This design was run with a modified .lib file in place of the original IHP SG13G2 PDK's. Gate delays, capacitances and power were changed (see the excerpt below), so these are not the results of the original IHP SG13G2. The PDK's .lef, .gds and wire RC files are unchanged.

### src/rtl/multiport_register_file.sv
// Parametrised multi-port register file: registered, write-first reads and a zeroing sweep.
// Optional RF_ZERO_REG_EN hardwires entry 0 to zero.
module multiport_register_file #(
  parameter int unsigned DATA_W = 32,
  parameter int unsigned DEPTH  = 32,
  parameter int unsigned NUM_RD = 2,
  parameter int unsigned NUM_WR = 1,
  localparam int unsigned ADDR_W = $clog2(DEPTH)
) (
  input  logic                     clk,
  input  logic                     reset_n,
  input  logic                     clear_req,
  output logic                     ready,
  input  logic [NUM_RD-1:0]        read_en,
  input  logic [NUM_RD*ADDR_W-1:0] raddr,
  output logic [NUM_RD*DATA_W-1:0] rdata,
  input  logic [NUM_WR-1:0]        write_en,
  input  logic [NUM_WR*ADDR_W-1:0] waddr,
  input  logic [NUM_WR*DATA_W-1:0] wdata
);

  typedef enum logic [0:0] {StClear, StIdle} state_e;

  localparam logic [ADDR_W-1:0] LastAddr = ADDR_W'(DEPTH - 1);

  state_e              state_q, state_d;
  logic [ADDR_W-1:0]   cnt_q, cnt_d;
  logic                ready_q, ready_d;
  logic [NUM_RD*DATA_W-1:0] rdata_q, rdata_d;

  logic [DATA_W-1:0]   mem_q [DEPTH];

  logic [ADDR_W-1:0]   wr_addr  [NUM_WR];
  logic [DATA_W-1:0]   wr_data  [NUM_WR];
  logic [NUM_WR-1:0]   wr_valid;

  // Sweep sequencer.
  always_comb begin
    state_d = state_q;
    cnt_d   = cnt_q;
    unique case (state_q)
      StClear: begin
        cnt_d = cnt_q + ADDR_W'(1);
        if (cnt_q == LastAddr) begin
          state_d = StIdle;
        end
      end
      StIdle: begin
        if (clear_req) begin
          state_d = StClear;
          cnt_d   = '0;
        end
      end
      default: begin
        state_d = StClear;
        cnt_d   = '0;
      end
    endcase
    ready_d = (state_d == StIdle);
  end

  // Write-port decode; writes only take effect while the array is ready.
  always_comb begin
    for (int w = 0; w < NUM_WR; w++) begin
      wr_addr[w]  = waddr[w*ADDR_W +: ADDR_W];
      wr_data[w]  = wdata[w*DATA_W +: DATA_W];
      wr_valid[w] = ready_q && write_en[w];
`ifdef RF_ZERO_REG_EN
      if (wr_addr[w] == '0) begin
        wr_valid[w] = 1'b0;
      end
`endif
    end
  end

  // Read path: array value, overridden by the highest-index matching write (write-first).
  always_comb begin
    logic [ADDR_W-1:0] ra;
    logic [DATA_W-1:0] rv;
    rdata_d = rdata_q;
    for (int p = 0; p < NUM_RD; p++) begin
      ra = raddr[p*ADDR_W +: ADDR_W];
      rv = mem_q[ra];
      for (int w = 0; w < NUM_WR; w++) begin
        if (wr_valid[w] && (wr_addr[w] == ra)) begin
          rv = wr_data[w];
        end
      end
`ifdef RF_ZERO_REG_EN
      if (ra == '0) begin
        rv = '0;
      end
`endif
      if (ready_q && read_en[p]) begin
        rdata_d[p*DATA_W +: DATA_W] = rv;
      end
    end
  end

  always_ff @(posedge clk or negedge reset_n) begin
    if (!reset_n) begin
      state_q <= StClear;
      cnt_q   <= '0;
      ready_q <= 1'b0;
      rdata_q <= '0;
    end else begin
      state_q <= state_d;
      cnt_q   <= cnt_d;
      ready_q <= ready_d;
      rdata_q <= rdata_d;
    end
  end

  // Array storage is deliberately not reset; the sweep initialises it.
  // Ascending port order makes the highest-index colliding write land last.
  always_ff @(posedge clk) begin
    if (state_q == StClear) begin
      mem_q[cnt_q] <= '0;
    end else begin
      for (int w = 0; w < NUM_WR; w++) begin
        if (wr_valid[w]) begin
          mem_q[wr_addr[w]] <= wr_data[w];
        end
      end
    end
  end

  assign ready = ready_q;
  assign rdata = rdata_q;

  ready_matches_state_a: assert property (@(posedge clk) disable iff (!reset_n)
    ready_q == (state_q == StIdle));

  no_write_while_clearing_a: assert property (@(posedge clk) disable iff (!reset_n)
    (state_q == StClear) |-> (wr_valid == '0));

endmodule

### config.mk
export PLATFORM = ihp-sg13g2
export DESIGN_NAME = multiport_register_file
export DESIGN_NICKNAME = d
export VERILOG_FILES = /design/src/rtl/multiport_register_file.sv
export SDC_FILE = /design/constraint.sdc
export NUM_CORES = 1
export LEC_CHECK = 0
export ABC_CLOCK_PERIOD_IN_PS = 4000
export BUFFER_PORTS_ARGS = -buffer_cell sg13g2_buf_2
export CORE_AREA = 22 22 457 460
export DETAILED_ROUTE_END_ITERATION = 16
export DIE_AREA = 0 0 479 482
export LIB_FILES = /design/modified/sg13g2_stdcell_typ_1p20V_25C.lib
export PLACE_DENSITY = 0.77
export SKIP_LAST_GASP = 1
export SLEW_MARGIN = 20
export SYNTH_ARGS = -nofsm -noshare
export SYNTH_HDL_FRONTEND = slang
export SYNTH_SLANG_ARGS = --single-unit
### constraint.sdc
create_clock -name clk -period 4 [get_ports clk]
set_input_delay 0.8 -clock clk [delete_from_list [all_inputs] [get_ports clk]]
set_output_delay 0.8 -clock clk [all_outputs]
set_load 0.02 [all_outputs]
### ihp-sg13g2_excerpts/config.mk
# From ihp-sg13g2/config.mk (excerpt)
# The design's config.mk overrides what is set with ?=.
export DONT_USE_CELLS += \
sg13g2_lgcp_1 \
sg13g2_sighold \
sg13g2_slgcp_1 \
sg13g2_dfrbp_2
export MIN_ROUTING_LAYER    ?= Metal2
export MAX_ROUTING_LAYER    ?= Metal5
### ihp-sg13g2_excerpts/tech.lef
# From ihp-sg13g2/lef/sg13g2_tech.lef (excerpt)
LAYER Metal1
  TYPE ROUTING ;
  DIRECTION HORIZONTAL ;
  PITCH 0.42 ;
  WIDTH 0.16 ;
END Metal1
LAYER Metal2
  TYPE ROUTING ;
  DIRECTION VERTICAL ;
  PITCH 0.48 ;
  WIDTH 0.20 ;
END Metal2
LAYER Metal3
  TYPE ROUTING ;
  DIRECTION HORIZONTAL ;
  PITCH 0.42 ;
  WIDTH 0.20 ;
END Metal3
LAYER Metal4
  TYPE ROUTING ;
  DIRECTION VERTICAL ;
  PITCH 0.48 ;
  WIDTH 0.20 ;
END Metal4
LAYER Metal5
  TYPE ROUTING ;
  DIRECTION HORIZONTAL ;
  PITCH 0.42 ;
  WIDTH 0.20 ;
END Metal5
# From ihp-sg13g2/lef/sg13g2_stdcell.lef (excerpt)
SITE CoreSite
  CLASS CORE ;
  SIZE 0.48 BY 3.78 ;
END CoreSite
### ihp-sg13g2_excerpts/setRC.tcl
# From ihp-sg13g2/setRC.tcl (excerpt)
# kohm/um and pF/um, for estimates until the routed wires are extracted.
set_layer_rc -layer Metal2 -resistance 2.53519E-03 -capacitance 1.69121E-04
set_layer_rc -layer Metal3 -resistance 1.54329E-03 -capacitance 1.82832E-04
set_layer_rc -layer Metal4 -resistance 6.31424E-04 -capacitance 1.66454E-04
set_layer_rc -layer Metal5 -resistance 6.84051E-04 -capacitance 8.57431E-05
set_wire_rc -signal -resistance 2.07259E-03 -capacitance 1.73072E-04
set_wire_rc -clock -resistance 2.48603E-03 -capacitance 1.44812E-04
### ihp-sg13g2_excerpts/modified/cells.lib
/* modified .lib (not the original values) */
/* Excerpt of the modified library that the flow read. Cells: for some kinds of gate, the type with
   the most total area after synthesis. Some cells of the worst setup path after layout are
   included. Delay tables are given for some arcs of that path, cut to the rows and columns near its
   slews and loads. Of an arc's conditions, only those that set its delay on the path are kept.
   Further tables are examples, with their first few index points only. Everything else is left out.
   */
/* /design/modified/sg13g2_stdcell_typ_1p20V_25C.lib (modified) */
library (sg13g2_stdcell_typ_1p20V_25C) {
  delay_model : table_lookup;
  capacitive_load_unit (1,pf);
  leakage_power_unit : "1pW";
  time_unit : "1ns";
  voltage_unit : "1V";
  nom_voltage : 1.2;
  power_lut_template (POWER_7x7ds1) {
    variable_1 : input_transition_time;
    variable_2 : total_output_net_capacitance;
  }
  lu_table_template (TIMING_DELAY_7x7ds1) {
    variable_1 : input_net_transition;
    variable_2 : total_output_net_capacitance;
  }
  power_lut_template (passive_POWER_7x1ds1) {
    variable_1 : input_transition_time;
  }
  cell (sg13g2_a22oi_1) {
    area : 10.8486;
    cell_leakage_power : 193.022;
    pin (Y) {
      direction : "output";
      function : "!((A1*A2)+(B1*B2))";
      max_capacitance : 0.3;
      timing () {
        related_pin : "A1";
        timing_sense : negative_unate;
        timing_type : combinational;
        cell_rise (TIMING_DELAY_7x7ds1) {
          index_1 ("0.0186, 0.0966");
          index_2 ("0.001, 0.0234");
          values ( \
            "0.0497493, 0.170706", \
            "0.0754658, 0.201348" \
          );
        }
      }
    }
    pin (A1) {
      direction : "input";
      capacitance : 0.00235874;
    }
    pin (A2) {
      direction : "input";
      capacitance : 0.00235272;
    }
    pin (B1) {
      direction : "input";
      capacitance : 0.00230878;
    }
    pin (B2) {
      direction : "input";
      capacitance : 0.0022917;
    }
  }
  cell (sg13g2_and2_1) {
    area : 9.072;
    cell_leakage_power : 105.96;
    pin (X) {
      direction : "output";
      function : "(A*B)";
      max_capacitance : 0.3;
    }
    pin (A) {
      direction : "input";
      capacitance : 0.00175437;
    }
    pin (B) {
      direction : "input";
      capacitance : 0.00174992;
    }
  }
  cell (sg13g2_and2_2) {
    area : 10.8864;
    pin (X) {
      direction : "output";
      function : "(A*B)";
      max_capacitance : 0.6;
      timing () {
        related_pin : "A";
        timing_sense : positive_unate;
        timing_type : combinational;
        cell_rise (TIMING_DELAY_7x7ds1) {
          index_1 ("0.0186, 0.0966");
          index_2 ("0.001, 0.0468, 0.078");
          values ( \
            "0.0640229, 0.124727, 0.159054", \
            "0.0923848, 0.153746, 0.188072" \
          );
        }
      }
    }
    pin (A) {
      direction : "input";
      capacitance : 0.00175166;
    }
    pin (B) {
      direction : "input";
      capacitance : 0.00176172;
    }
  }
  cell (sg13g2_buf_2) {
    area : 9.072;
    cell_leakage_power : 156.129;
    pin (X) {
      direction : "output";
      function : "A";
      max_capacitance : 0.6;
      timing () {
        related_pin : "A";
        timing_sense : positive_unate;
        timing_type : combinational;
        cell_rise (TIMING_DELAY_7x7ds1) {
          index_1 ("0.0186, 0.0966");
          index_2 ("0.001, 0.0468, 0.078");
          values ( \
            "0.0448546, 0.100962, 0.135974", \
            "0.0748067, 0.131778, 0.166752" \
          );
        }
      }
    }
    pin (A) {
      direction : "input";
      capacitance : 0.00214779;
    }
  }
  cell (sg13g2_dfrbpq_1) {
    area : 48.9888;
    cell_leakage_power : 479.885;
    pin (Q) {
      direction : "output";
      function : "IQ";
      max_capacitance : 0.3;
      timing () {
        related_pin : "CLK";
        timing_sense : non_unate;
        timing_type : rising_edge;
        cell_rise (TIMING_DELAY_7x7ds1) {
          index_1 ("0.0186, 0.0966");
          index_2 ("0.001, 0.0234, 0.039");
          values ( \
            "0.221963, 0.31461, 0.376118", \
            "0.275314, 0.368777, 0.43045" \
          );
        }
      }
    }
    pin (CLK) {
      direction : "input";
      capacitance : 0.00285277;
      internal_power () {
        rise_power (passive_POWER_7x1ds1) {
          index_1 ("0.0186, 0.0966");
          values ( \
            "0.0134771, 0.0130058" \
          );
        }
      }
    }
    pin (D) {
      direction : "input";
      capacitance : 0.00146221;
    }
    pin (RESET_B) {
      direction : "input";
      capacitance : 0.00523926;
    }
    ff (IQ,IQN) {
      clear : "RESET_B'";
      clocked_on : "CLK";
      next_state : "D";
    }
  }
  cell (sg13g2_inv_1) {
    area : 5.4432;
    cell_leakage_power : 84.4243;
    pin (Y) {
      direction : "output";
      function : "!(A)";
      max_capacitance : 0.3;
      timing () {
        related_pin : "A";
        timing_sense : negative_unate;
        timing_type : combinational;
        cell_rise (TIMING_DELAY_7x7ds1) {
          index_1 ("0.0186, 0.0966");
          index_2 ("0.001, 0.0234, 0.039");
          values ( \
            "0.0207703, 0.0857459, 0.129418", \
            "0.0402317, 0.128653, 0.174065" \
          );
        }
      }
    }
    pin (A) {
      direction : "input";
      capacitance : 0.00197854;
    }
  }
  cell (sg13g2_mux2_2) {
    area : 19.9584;
    pin (X) {
      direction : "output";
      function : "(!S*A0)+(S*A1)";
      max_capacitance : 0.6;
      timing () {
        related_pin : "S";
        timing_sense : negative_unate;
        timing_type : combinational;
        when : "(A0 * !A1)";
        cell_fall (TIMING_DELAY_7x7ds1) {
          index_1 ("0.0966, 0.174, 0.3294");
          index_2 ("0.001, 0.0468");
          values ( \
            "0.233914, 0.329317", \
            "0.259695, 0.354864", \
            "0.296772, 0.391888" \
          );
        }
      }
    }
    pin (A0) {
      direction : "input";
      capacitance : 0.00221766;
    }
    pin (A1) {
      direction : "input";
      capacitance : 0.00230022;
    }
    pin (S) {
      direction : "input";
      capacitance : 0.00403374;
    }
  }
  cell (sg13g2_mux4_1) {
    area : 38.1024;
    cell_leakage_power : 441.726;
    pin (X) {
      direction : "output";
      function : "(A0*(!S0*!S1))+(A1*(S0*!S1))+(A2*(!S0*S1))+(A3*(S0*S1))";
      max_capacitance : 0.3;
      internal_power () {
        related_pin : "S1";
        rise_power (POWER_7x7ds1) {
          index_1 ("0.0186, 0.0966, 0.174");
          index_2 ("0.001, 0.0234, 0.039");
          values ( \
            "0.00936995, 0.00974694, 0.00980453", \
            "0.00973964, 0.0101963, 0.0102262", \
            "0.0100823, 0.0104277, 0.0105184" \
          );
        }
      }
    }
    pin (A0) {
      direction : "input";
      capacitance : 0.00222592;
    }
    pin (A1) {
      direction : "input";
      capacitance : 0.00220779;
    }
    pin (A2) {
      direction : "input";
      capacitance : 0.00222484;
    }
    pin (A3) {
      direction : "input";
      capacitance : 0.00227425;
    }
    pin (S0) {
      direction : "input";
      capacitance : 0.00659902;
    }
    pin (S1) {
      direction : "input";
      capacitance : 0.00401444;
    }
  }
  cell (sg13g2_nand2_1) {
    area : 7.2576;
    cell_leakage_power : 95.0574;
    pin (Y) {
      direction : "output";
      function : "!(A*B)";
      max_capacitance : 0.3;
    }
    pin (A) {
      direction : "input";
      capacitance : 0.00210673;
    }
    pin (B) {
      direction : "input";
      capacitance : 0.00217403;
    }
  }
  cell (sg13g2_nand4_1) {
    area : 10.8864;
    pin (Y) {
      direction : "output";
      function : "!(A*B*C*D)";
      max_capacitance : 0.3;
      timing () {
        related_pin : "B";
        timing_sense : negative_unate;
        timing_type : combinational;
        cell_fall (TIMING_DELAY_7x7ds1) {
          index_1 ("0.174, 0.3294");
          index_2 ("0.0234, 0.039");
          values ( \
            "0.442465, 0.618315", \
            "0.520896, 0.704086" \
          );
        }
      }
    }
    pin (A) {
      direction : "input";
      capacitance : 0.00209585;
    }
    pin (B) {
      direction : "input";
      capacitance : 0.00219755;
    }
    pin (C) {
      direction : "input";
      capacitance : 0.00221122;
    }
    pin (D) {
      direction : "input";
      capacitance : 0.00218952;
    }
  }
  cell (sg13g2_nor2_1) {
    area : 7.2576;
    cell_leakage_power : 63.8511;
    pin (Y) {
      direction : "output";
      function : "!(A+B)";
      max_capacitance : 0.3;
      timing () {
        related_pin : "A";
        timing_sense : negative_unate;
        timing_type : combinational;
        cell_rise (TIMING_DELAY_7x7ds1) {
          index_1 ("0.0186, 0.0966, 0.174");
          index_2 ("0.001, 0.0234, 0.039");
          values ( \
            "0.0520154, 0.214417, 0.325743", \
            "0.0813571, 0.25301, 0.36471", \
            "0.0973003, 0.286683, 0.399808" \
          );
        }
      }
    }
    pin (A) {
      direction : "input";
      capacitance : 0.00212848;
    }
    pin (B) {
      direction : "input";
      capacitance : 0.00204334;
    }
  }
  cell (sg13g2_o21ai_1) {
    area : 9.072;
    cell_leakage_power : 146.902;
    pin (Y) {
      direction : "output";
      function : "!((A1+A2)*B1)";
      max_capacitance : 0.3;
      timing () {
        related_pin : "A2";
        timing_sense : negative_unate;
        timing_type : combinational;
        cell_rise (TIMING_DELAY_7x7ds1) {
          index_1 ("0.0186, 0.0966, 0.174");
          index_2 ("0.001, 0.0234, 0.039");
          values ( \
            "0.0532203, 0.196891, 0.2946", \
            "0.0799866, 0.229313, 0.327342", \
            "0.0987732, 0.260983, 0.359411" \
          );
        }
      }
      internal_power () {
        related_pin : "B1";
        rise_power (POWER_7x7ds1) {
          index_1 ("0.0186, 0.0966");
          index_2 ("0.001, 0.0234");
          values ( \
            "0.00265826, 0.00346437", \
            "0.00241752, 0.00309389" \
          );
        }
      }
    }
    pin (A1) {
      direction : "input";
      capacitance : 0.00296696;
    }
    pin (A2) {
      direction : "input";
      capacitance : 0.00293973;
    }
    pin (B1) {
      direction : "input";
      capacitance : 0.00282447;
    }
  }
  cell (sg13g2_or4_1) {
    area : 14.5152;
    cell_leakage_power : 93.0817;
    pin (X) {
      direction : "output";
      function : "(A+B+C+D)";
      max_capacitance : 0.3;
      timing () {
        related_pin : "A";
        timing_sense : positive_unate;
        timing_type : combinational;
        cell_rise (TIMING_DELAY_7x7ds1) {
          index_1 ("0.0186, 0.0966, 0.174");
          index_2 ("0.001, 0.0234");
          values ( \
            "0.0682255, 0.138563", \
            "0.111736, 0.181919", \
            "0.141803, 0.213233" \
          );
        }
      }
    }
    pin (A) {
      direction : "input";
      capacitance : 0.00238082;
    }
    pin (B) {
      direction : "input";
      capacitance : 0.00229738;
    }
    pin (C) {
      direction : "input";
      capacitance : 0.00226724;
    }
    pin (D) {
      direction : "input";
      capacitance : 0.00219171;
    }
  }
  cell (sg13g2_tiehi) {
    area : 7.2576;
    cell_leakage_power : 72.5826;
    pin (L_HI) {
      direction : "output";
      function : "1";
    }
  }
  cell (sg13g2_xnor2_1) {
    area : 14.5152;
    cell_leakage_power : 259.04;
    pin (Y) {
      direction : "output";
      function : "!(A^B)";
      max_capacitance : 0.3;
      timing () {
        related_pin : "B";
        timing_sense : non_unate;
        timing_type : combinational;
        cell_rise (TIMING_DELAY_7x7ds1) {
          index_1 ("0.0186, 0.0966");
          index_2 ("0.001, 0.0234, 0.039");
          values ( \
            "0.0603392, 0.230669, 0.345898", \
            "0.096562, 0.276765, 0.392366" \
          );
        }
      }
    }
    pin (A) {
      direction : "input";
      capacitance : 0.00399147;
    }
    pin (B) {
      direction : "input";
      capacitance : 0.0036127;
    }
  }
}
(results with the modified .lib)
=== Word-level counts from Yosys, hierarchy flattened ===
Memory sizes are Yosys's and may differ from the RTL's. A register that Yosys moved wholly into a read port is not among the register bits.
Cells that the tools add are included.

* $add $sub $neg: 1
* Equal/unequal tests: 2
* Muxes and demuxes: 12
* Bitwise logic cells: 1
* Reductions and logical operators: 6

{| class="wikitable"
|+ Operator list
! kind !! count
|-
| 32-bit 2-to-1 mux || 1
|-
| 32-bit OR reduction || 1
|-
| 5-bit 2-to-1 mux || 2
|-
| 5-bit case mux with 2 select lines || 1
|-
| 1-bit 2-to-1 mux || 7
|-
| 5-bit by 1-bit adder with 5-bit output, second input constant || 1
|-
| 5-bit equality test, second input constant || 1
|-
| 1-bit logical AND || 3
|-
| 1-bit zero test || 2
|-
| 2-bit inequality test, second input constant || 1
|-
| 1-bit case mux with 2 select lines || 1
|-
| 1-bit NOT || 1
|}

* Register bits after elaboration: 6
* RAM bits: 1024
* Input port bits: 53
* Word-level logic and storage cells: 25
* Memories: 1

{| class="wikitable"
|+ Memories
! name !! depth !! bits a word !! read ports !! clocked after memory_dff !! write ports !! RTL line !! text
|-
| mem_q || 32 || 32 || 2 || 2 || 1 || 31 || <nowiki>logic [DATA_W-1:0] mem_q [DEPTH];</nowiki>
|}

=== Logic depth before layout (Yosys ltp) ===
* Depth in word-level cells: 6
* Depth in mapped cells: 13
* Gate-level depth less buffers: 6

=== Least setup slack after synthesis ===
No wires, ideal clock.

* Path type: input -> register
* Start: input port write_en
* End: register rdata_q[32], in the netlist rdata[32]
* Arrival time: 1.882 ns
* Required time: 3.807 ns
* Slack: 1.926 ns
* Stages: 11
* Buffers on the path: 5
* Path through: buf_8 > and2_2 > buf_16 > mux2_2 > xor2_1 > nor4_2 > buf_8 > nor2_2 > buf_4 > buf_8 > a221oi_1

{| class="wikitable"
|+ RTL lines
! what !! RTL line !! text
|-
| start, declared || 17 || <nowiki>input logic [NUM_WR-1:0] write_en,</nowiki>
|-
| end signal, assigned || 110 || <nowiki>rdata_q <= rdata_d;</nowiki>
|-
| end, declared || 29 || <nowiki>logic [NUM_RD*DATA_W-1:0] rdata_q, rdata_d;</nowiki>
|}

=== Use of the excerpt's cells after synthesis ===
{| class="wikitable"
|+ Instances and area
! cell !! count !! area of all instances (um^2)
|-
| dfrbpq_1 || 1094 || 53593.7
|-
| mux4_1 || 340 || 12954.8
|-
| o21ai_1 || 1116 || 10124.4
|-
| nand2_1 || 1195 || 8672.8
|-
| nor2_1 || 333 || 2416.8
|-
| buf_2 || 263 || 2385.9
|-
| a22oi_1 || 68 || 737.7
|-
| nand4_1 || 33 || 359.3
|-
| and2_1 || 39 || 353.8
|-
| or4_1 || 9 || 130.6
|-
| xnor2_1 || 7 || 101.6
|-
| inv_1 || 18 || 98.0
|-
| mux2_2 || 3 || 59.9
|-
| and2_2 || 1 || 10.9
|-
| tiehi || 1 || 7.3
|-
| types not in the excerpt (23) || 1322 || 17059.0
|-
| all cells || 5842 || 109066.5
|}

=== Cell delays on the worst setup path of the routed design ===
Loads are pin plus wire capacitance. Wire resistance can move a delay away from a plain table lookup.

* Path type: input -> register
* Arrival at the input port: 0.8000 ns

{| class="wikitable"
|+ Arc by arc
! cell !! pins !! edges !! input wire delay (ns) !! input slew (ns) !! fanout !! load (pF) !! cell delay (ns)
|-
| buf_2 || A -> X || rise -> rise || 0.0000 || 0.0001 || 5 || 0.0165 || 0.0565
|-
| and2_2 || A -> X || rise -> rise || 0.0001 || 0.0345 || 8 || 0.0408 || 0.1224
|-
| buf_1 || A -> X || rise -> rise || 0.0003 || 0.0774 || 8 || 0.0427 || 0.1556
|-
| mux2_2 || S -> X || rise -> fall || 0.0004 || 0.1431 || 2 || 0.0254 || 0.3000
|-
| xnor2_1 || B -> Y || fall -> rise || 0.0006 || 0.0848 || 2 || 0.0160 || 0.2108
|-
| nand4_1 || B -> Y || rise -> fall || 0.0004 || 0.2057 || 4 || 0.0274 || 0.5031
|-
| buf_1 || A -> X || fall -> fall || 0.0001 || 0.4666 || 6 || 0.0967 || 0.2988
|-
| buf_1 || A -> X || fall -> fall || 0.0037 || 0.2424 || 6 || 0.0720 || 0.2252
|-
| buf_1 || A -> X || fall -> fall || 0.0062 || 0.1812 || 7 || 0.0662 || 0.2076
|-
| mux2_1 || S -> X || fall -> fall || 0.0024 || 0.1673 || 1 || 0.0041 || 0.2034
|-
| o21ai_1 || A2 -> Y || fall -> rise || 0.0000 || 0.0779 || 1 || 0.0058 || 0.1056
|}

* Arrival time: 3.2034 ns
* Required time: 4.1093 ns
* Slack: 0.9059 ns

(results with the modified .lib)
==> out/metrics.cfg <==
[yosys]
synth.largest_area_cell=sg13g2_dfrbpq_1
yosys_register_bits=1094
synth_compound_area_share_pct=10.68
ys.warnings.count=1
synthesis.instances=5842
synth_comb_area_leader=multiplexers
synth_xor_area_share_pct=0.1464
muxShareOfSynthArea_pct=18.27
post_synth.cell_area_avg_um2=18.67
post_synth_most_frequent_cells=sg13g2_nand2_1, sg13g2_o21ai_1, sg13g2_dfrbpq_1, sg13g2_mux2_1, sg13g2_mux4_1
synth_seq_area_share_pct=49.14
cell_with_the_most_instances_after_synthesis=sg13g2_nand2_1
synthDominantCellAreaShare_pct=49.14
dominantRegCellSynth=sg13g2_dfrbpq_1
netlist_top_cells_area=sg13g2_dfrbpq_1, sg13g2_mux4_1, sg13g2_o21ai_1, sg13g2_nand2_1, sg13g2_mux2_1
synthesis.area_um2=109100
synth_simple_gate_area_share_pct=14.80
post_synth_num_cell_types=38

[power]
p_leak_nw=5594
power_per_cell_area_nw_per_um2=304.6
ir_drop_uv=12360

[floorplanning]
die_w_um=479
floorplan.core_area_um2=189000
area_of_the_die_um2=230900
floorplan.die.height_um=482
n_tap_cell=0
std_cell_rows=115
floorplan.io_pins=118
initial_core_util_pct=57.70

[critical_path]
r2r_start=ready
path_class=in -> reg
critical_path_source_type=primary input
worst-endpoint-arrival_ns=3.20
path_common_cell=sg13g2_buf_1
rr_worst_depth=10
worst_setup_path_end_kind=flip-flop
critPathBufInv=5
reg2reg_slack_ns=1.10
crit_slowest_cell=sg13g2_nand4_1
critical_path.cell_chain=buf_2 -> and2_2 -> buf_1 -> mux2_2 -> xnor2_1 -> nand4_1 -> buf_1 -> buf_1 -> buf_1 -> mux2_1 -> o21ai_1
cp_max_fo=8
worst_path_dominant_cell_family=buffers and inverters
r2r-end=rdata[7]
worst_path_required_time_ns=4.11
peak_per_stage_delay_on_the_critical_path_ns=0.50

[hold_path]
hold-path-cell-count=2
timing.hold.worst_endpoint=rdata[14]
min-delay-start=rdata[14]
holdCritPathClass=reg -> reg

[drt]
ant_nets=0
number_of_drc_markers_after_the_initial_detailed_route_iteration=4727
viasPerCell=7.059
wirelength_um=293200
post_drt_wl_per_cell_um=39.99
drc_errors=0
1st_pass_router_iterations=5
route.vias.total=51750

[clock_network]
worst_skew_pair.late_latency_ns=0.31
cts_setup_buffers=0
cts.hold.buffers_added=0
resized_cells_post_cts=0
tritoncts_clock_tree=done
clock_sink_count=1094
htree_levels=5
max-clock-path-buffers=4
clk_root_buffer_cell=sg13g2_buf_16
path_clk_slew_ns=0.02
num_cts_buffers=186

[placement]
hpwlAfterDp_um=227200
io_buffer_count=117
count_of_placed_standard_cells_including_taps=7135
globalplace.congestion=0.5353

[timing]
final_max_slew_viol_count=0
fmax_ghz=0.3232
hold_violations=0
period_share_pct=77.35
fin_crit_ns=3.094
whs_ns=0.3750
fin_skew_ns=0.01191
finalSetupViolations=0
max-slew-margin-rel_pct=49.75
rsz0062_at_grt=no
fanout_violations=1
finalSetupTns_ns=0
transition_time_of_the_tightest_slew_check_pin_ns=1.260

[outcome]
failed_checks=fanout limit
status=finished, violations left

[finish]
share_of_layout_cells_above_drive_strength_1_pct=4.924
layout_cells_excl_fill=7331
diodes=0
final_nets=7376
layout-area-overhead-vs-synth_pct=14.81

[global_route]
grt_first_pass_wirelength_um=416100
grt_antenna_before_repair=0
gr_util_all_layers_pct=15.99
grt.overflow.total=0
grt_pass1_vias=48860
pin_count_of_the_biggest_net_entering_global_routing=17

[flow_run]
drv.max_cap_violation_count=0

==> layer usage <==
metal   vias up  wire (um)  global-route usage [%]  part of all wire (%)
Metal3     3192     128800                   25.12                    44
Metal5        -       1773                  0.2382                  0.60
Metal4      126      30670                   2.094                    10
Metal2    24660     131900                   37.94                    45
Metal1    23780          -                       -                     -
==> cell families after synthesis <==
| family | count (synthesis) |
|---|---|
| simple gates | 2042 |
| compound gates | 1248 |
| flops | 1094 |
| mux | 724 |
| buf+inv | 722 |
| xor+xnor | 11 |
| other cells | 1 |
==> cells in the final DEF, fill, tap and decap left out, drive strengths merged, types with 6 or more instances in the layout <==
| cell | instances |
|---|---|
| a21o | 6 |
| a21oi | 25 |
| a221oi | 33 |
| a22oi | 68 |
| and2 | 40 |
| buf | 1168 |
| dfrbpq | 1094 |
| inv | 20 |
| mux2 | 384 |
| mux4 | 340 |
| nand2 | 1195 |
| nand2b | 42 |
| nand3 | 48 |
| nand3b | 11 |
| nand4 | 33 |
| nor2 | 340 |
| nor2b | 15 |
| nor3 | 187 |
| nor4 | 104 |
| o21ai | 1116 |
| or2 | 10 |
| or4 | 9 |
| tiehi | 1024 |
| xnor2 | 7 |
==> tightest hold or removal path, cell delays in order, from the launching register on <==
cell and delay, ns:
sg13g2_dfrbpq_1 0.24, sg13g2_inv_1 0.03, sg13g2_a22oi_1 0.05
==> report_power, final <==
group	switching (W)	internal [W]
clock	0.00336	0.00861
sequential	0.000702	0.0204
combinational	0.00283	0.00222
total	0.00689	0.0312
==> how the worst max path moves through the flow <==
stage | start | cells after the start | endpoint
3_5_place_dp | raddr[9] | 10 | rdata[62]
4_1_cts | write_en | 11 | rdata[7]
2_1_floorplan | write_en | 11 | rdata[32]
6_report | write_en | 11 | rdata[7]
5_1_grt | raddr[9] | 10 | rdata[62]
3_3_place_gp | write_en | 11 | rdata[7]
==> layout make-up <==
| class | instances | area [um2] |
|---|---|---|
| multi-input combinational | 4025 | 47890 |
| tie | 1024 | 7432 |
| clock buffer | 196 | 8869 |
| fill | 8559 | 63820 |
| sequential | 1094 | 53590 |
| inverter | 20 | 112.5 |
| timing repair buffer | 972 | 7327 |
==> sequential cells by signal, indices dropped and copies added (netlist names) <==
name,count
mem_q,1024
rdata,64
cnt_q,5
ready,1
==> per-stage QoR <==
stage | power, W | setup slack (ns) | utilization, % | instance area (um2)
global placement | 0.02593 | 0.6839 | 61.55 | 116400
global route | 0.03884 | 0.8688 | 66.24 | 125200
detailed placement | 0.02607 | 0.6627 | 61.55 | 116400
floorplan | 0.02434 | 1.926 | - | 116500
finish | 0.03814 | 0.9059 | 66.24 | 125200
CTS | 0.03788 | 1.055 | 66.24 | 125200
(Power assumes the default switching activity.)
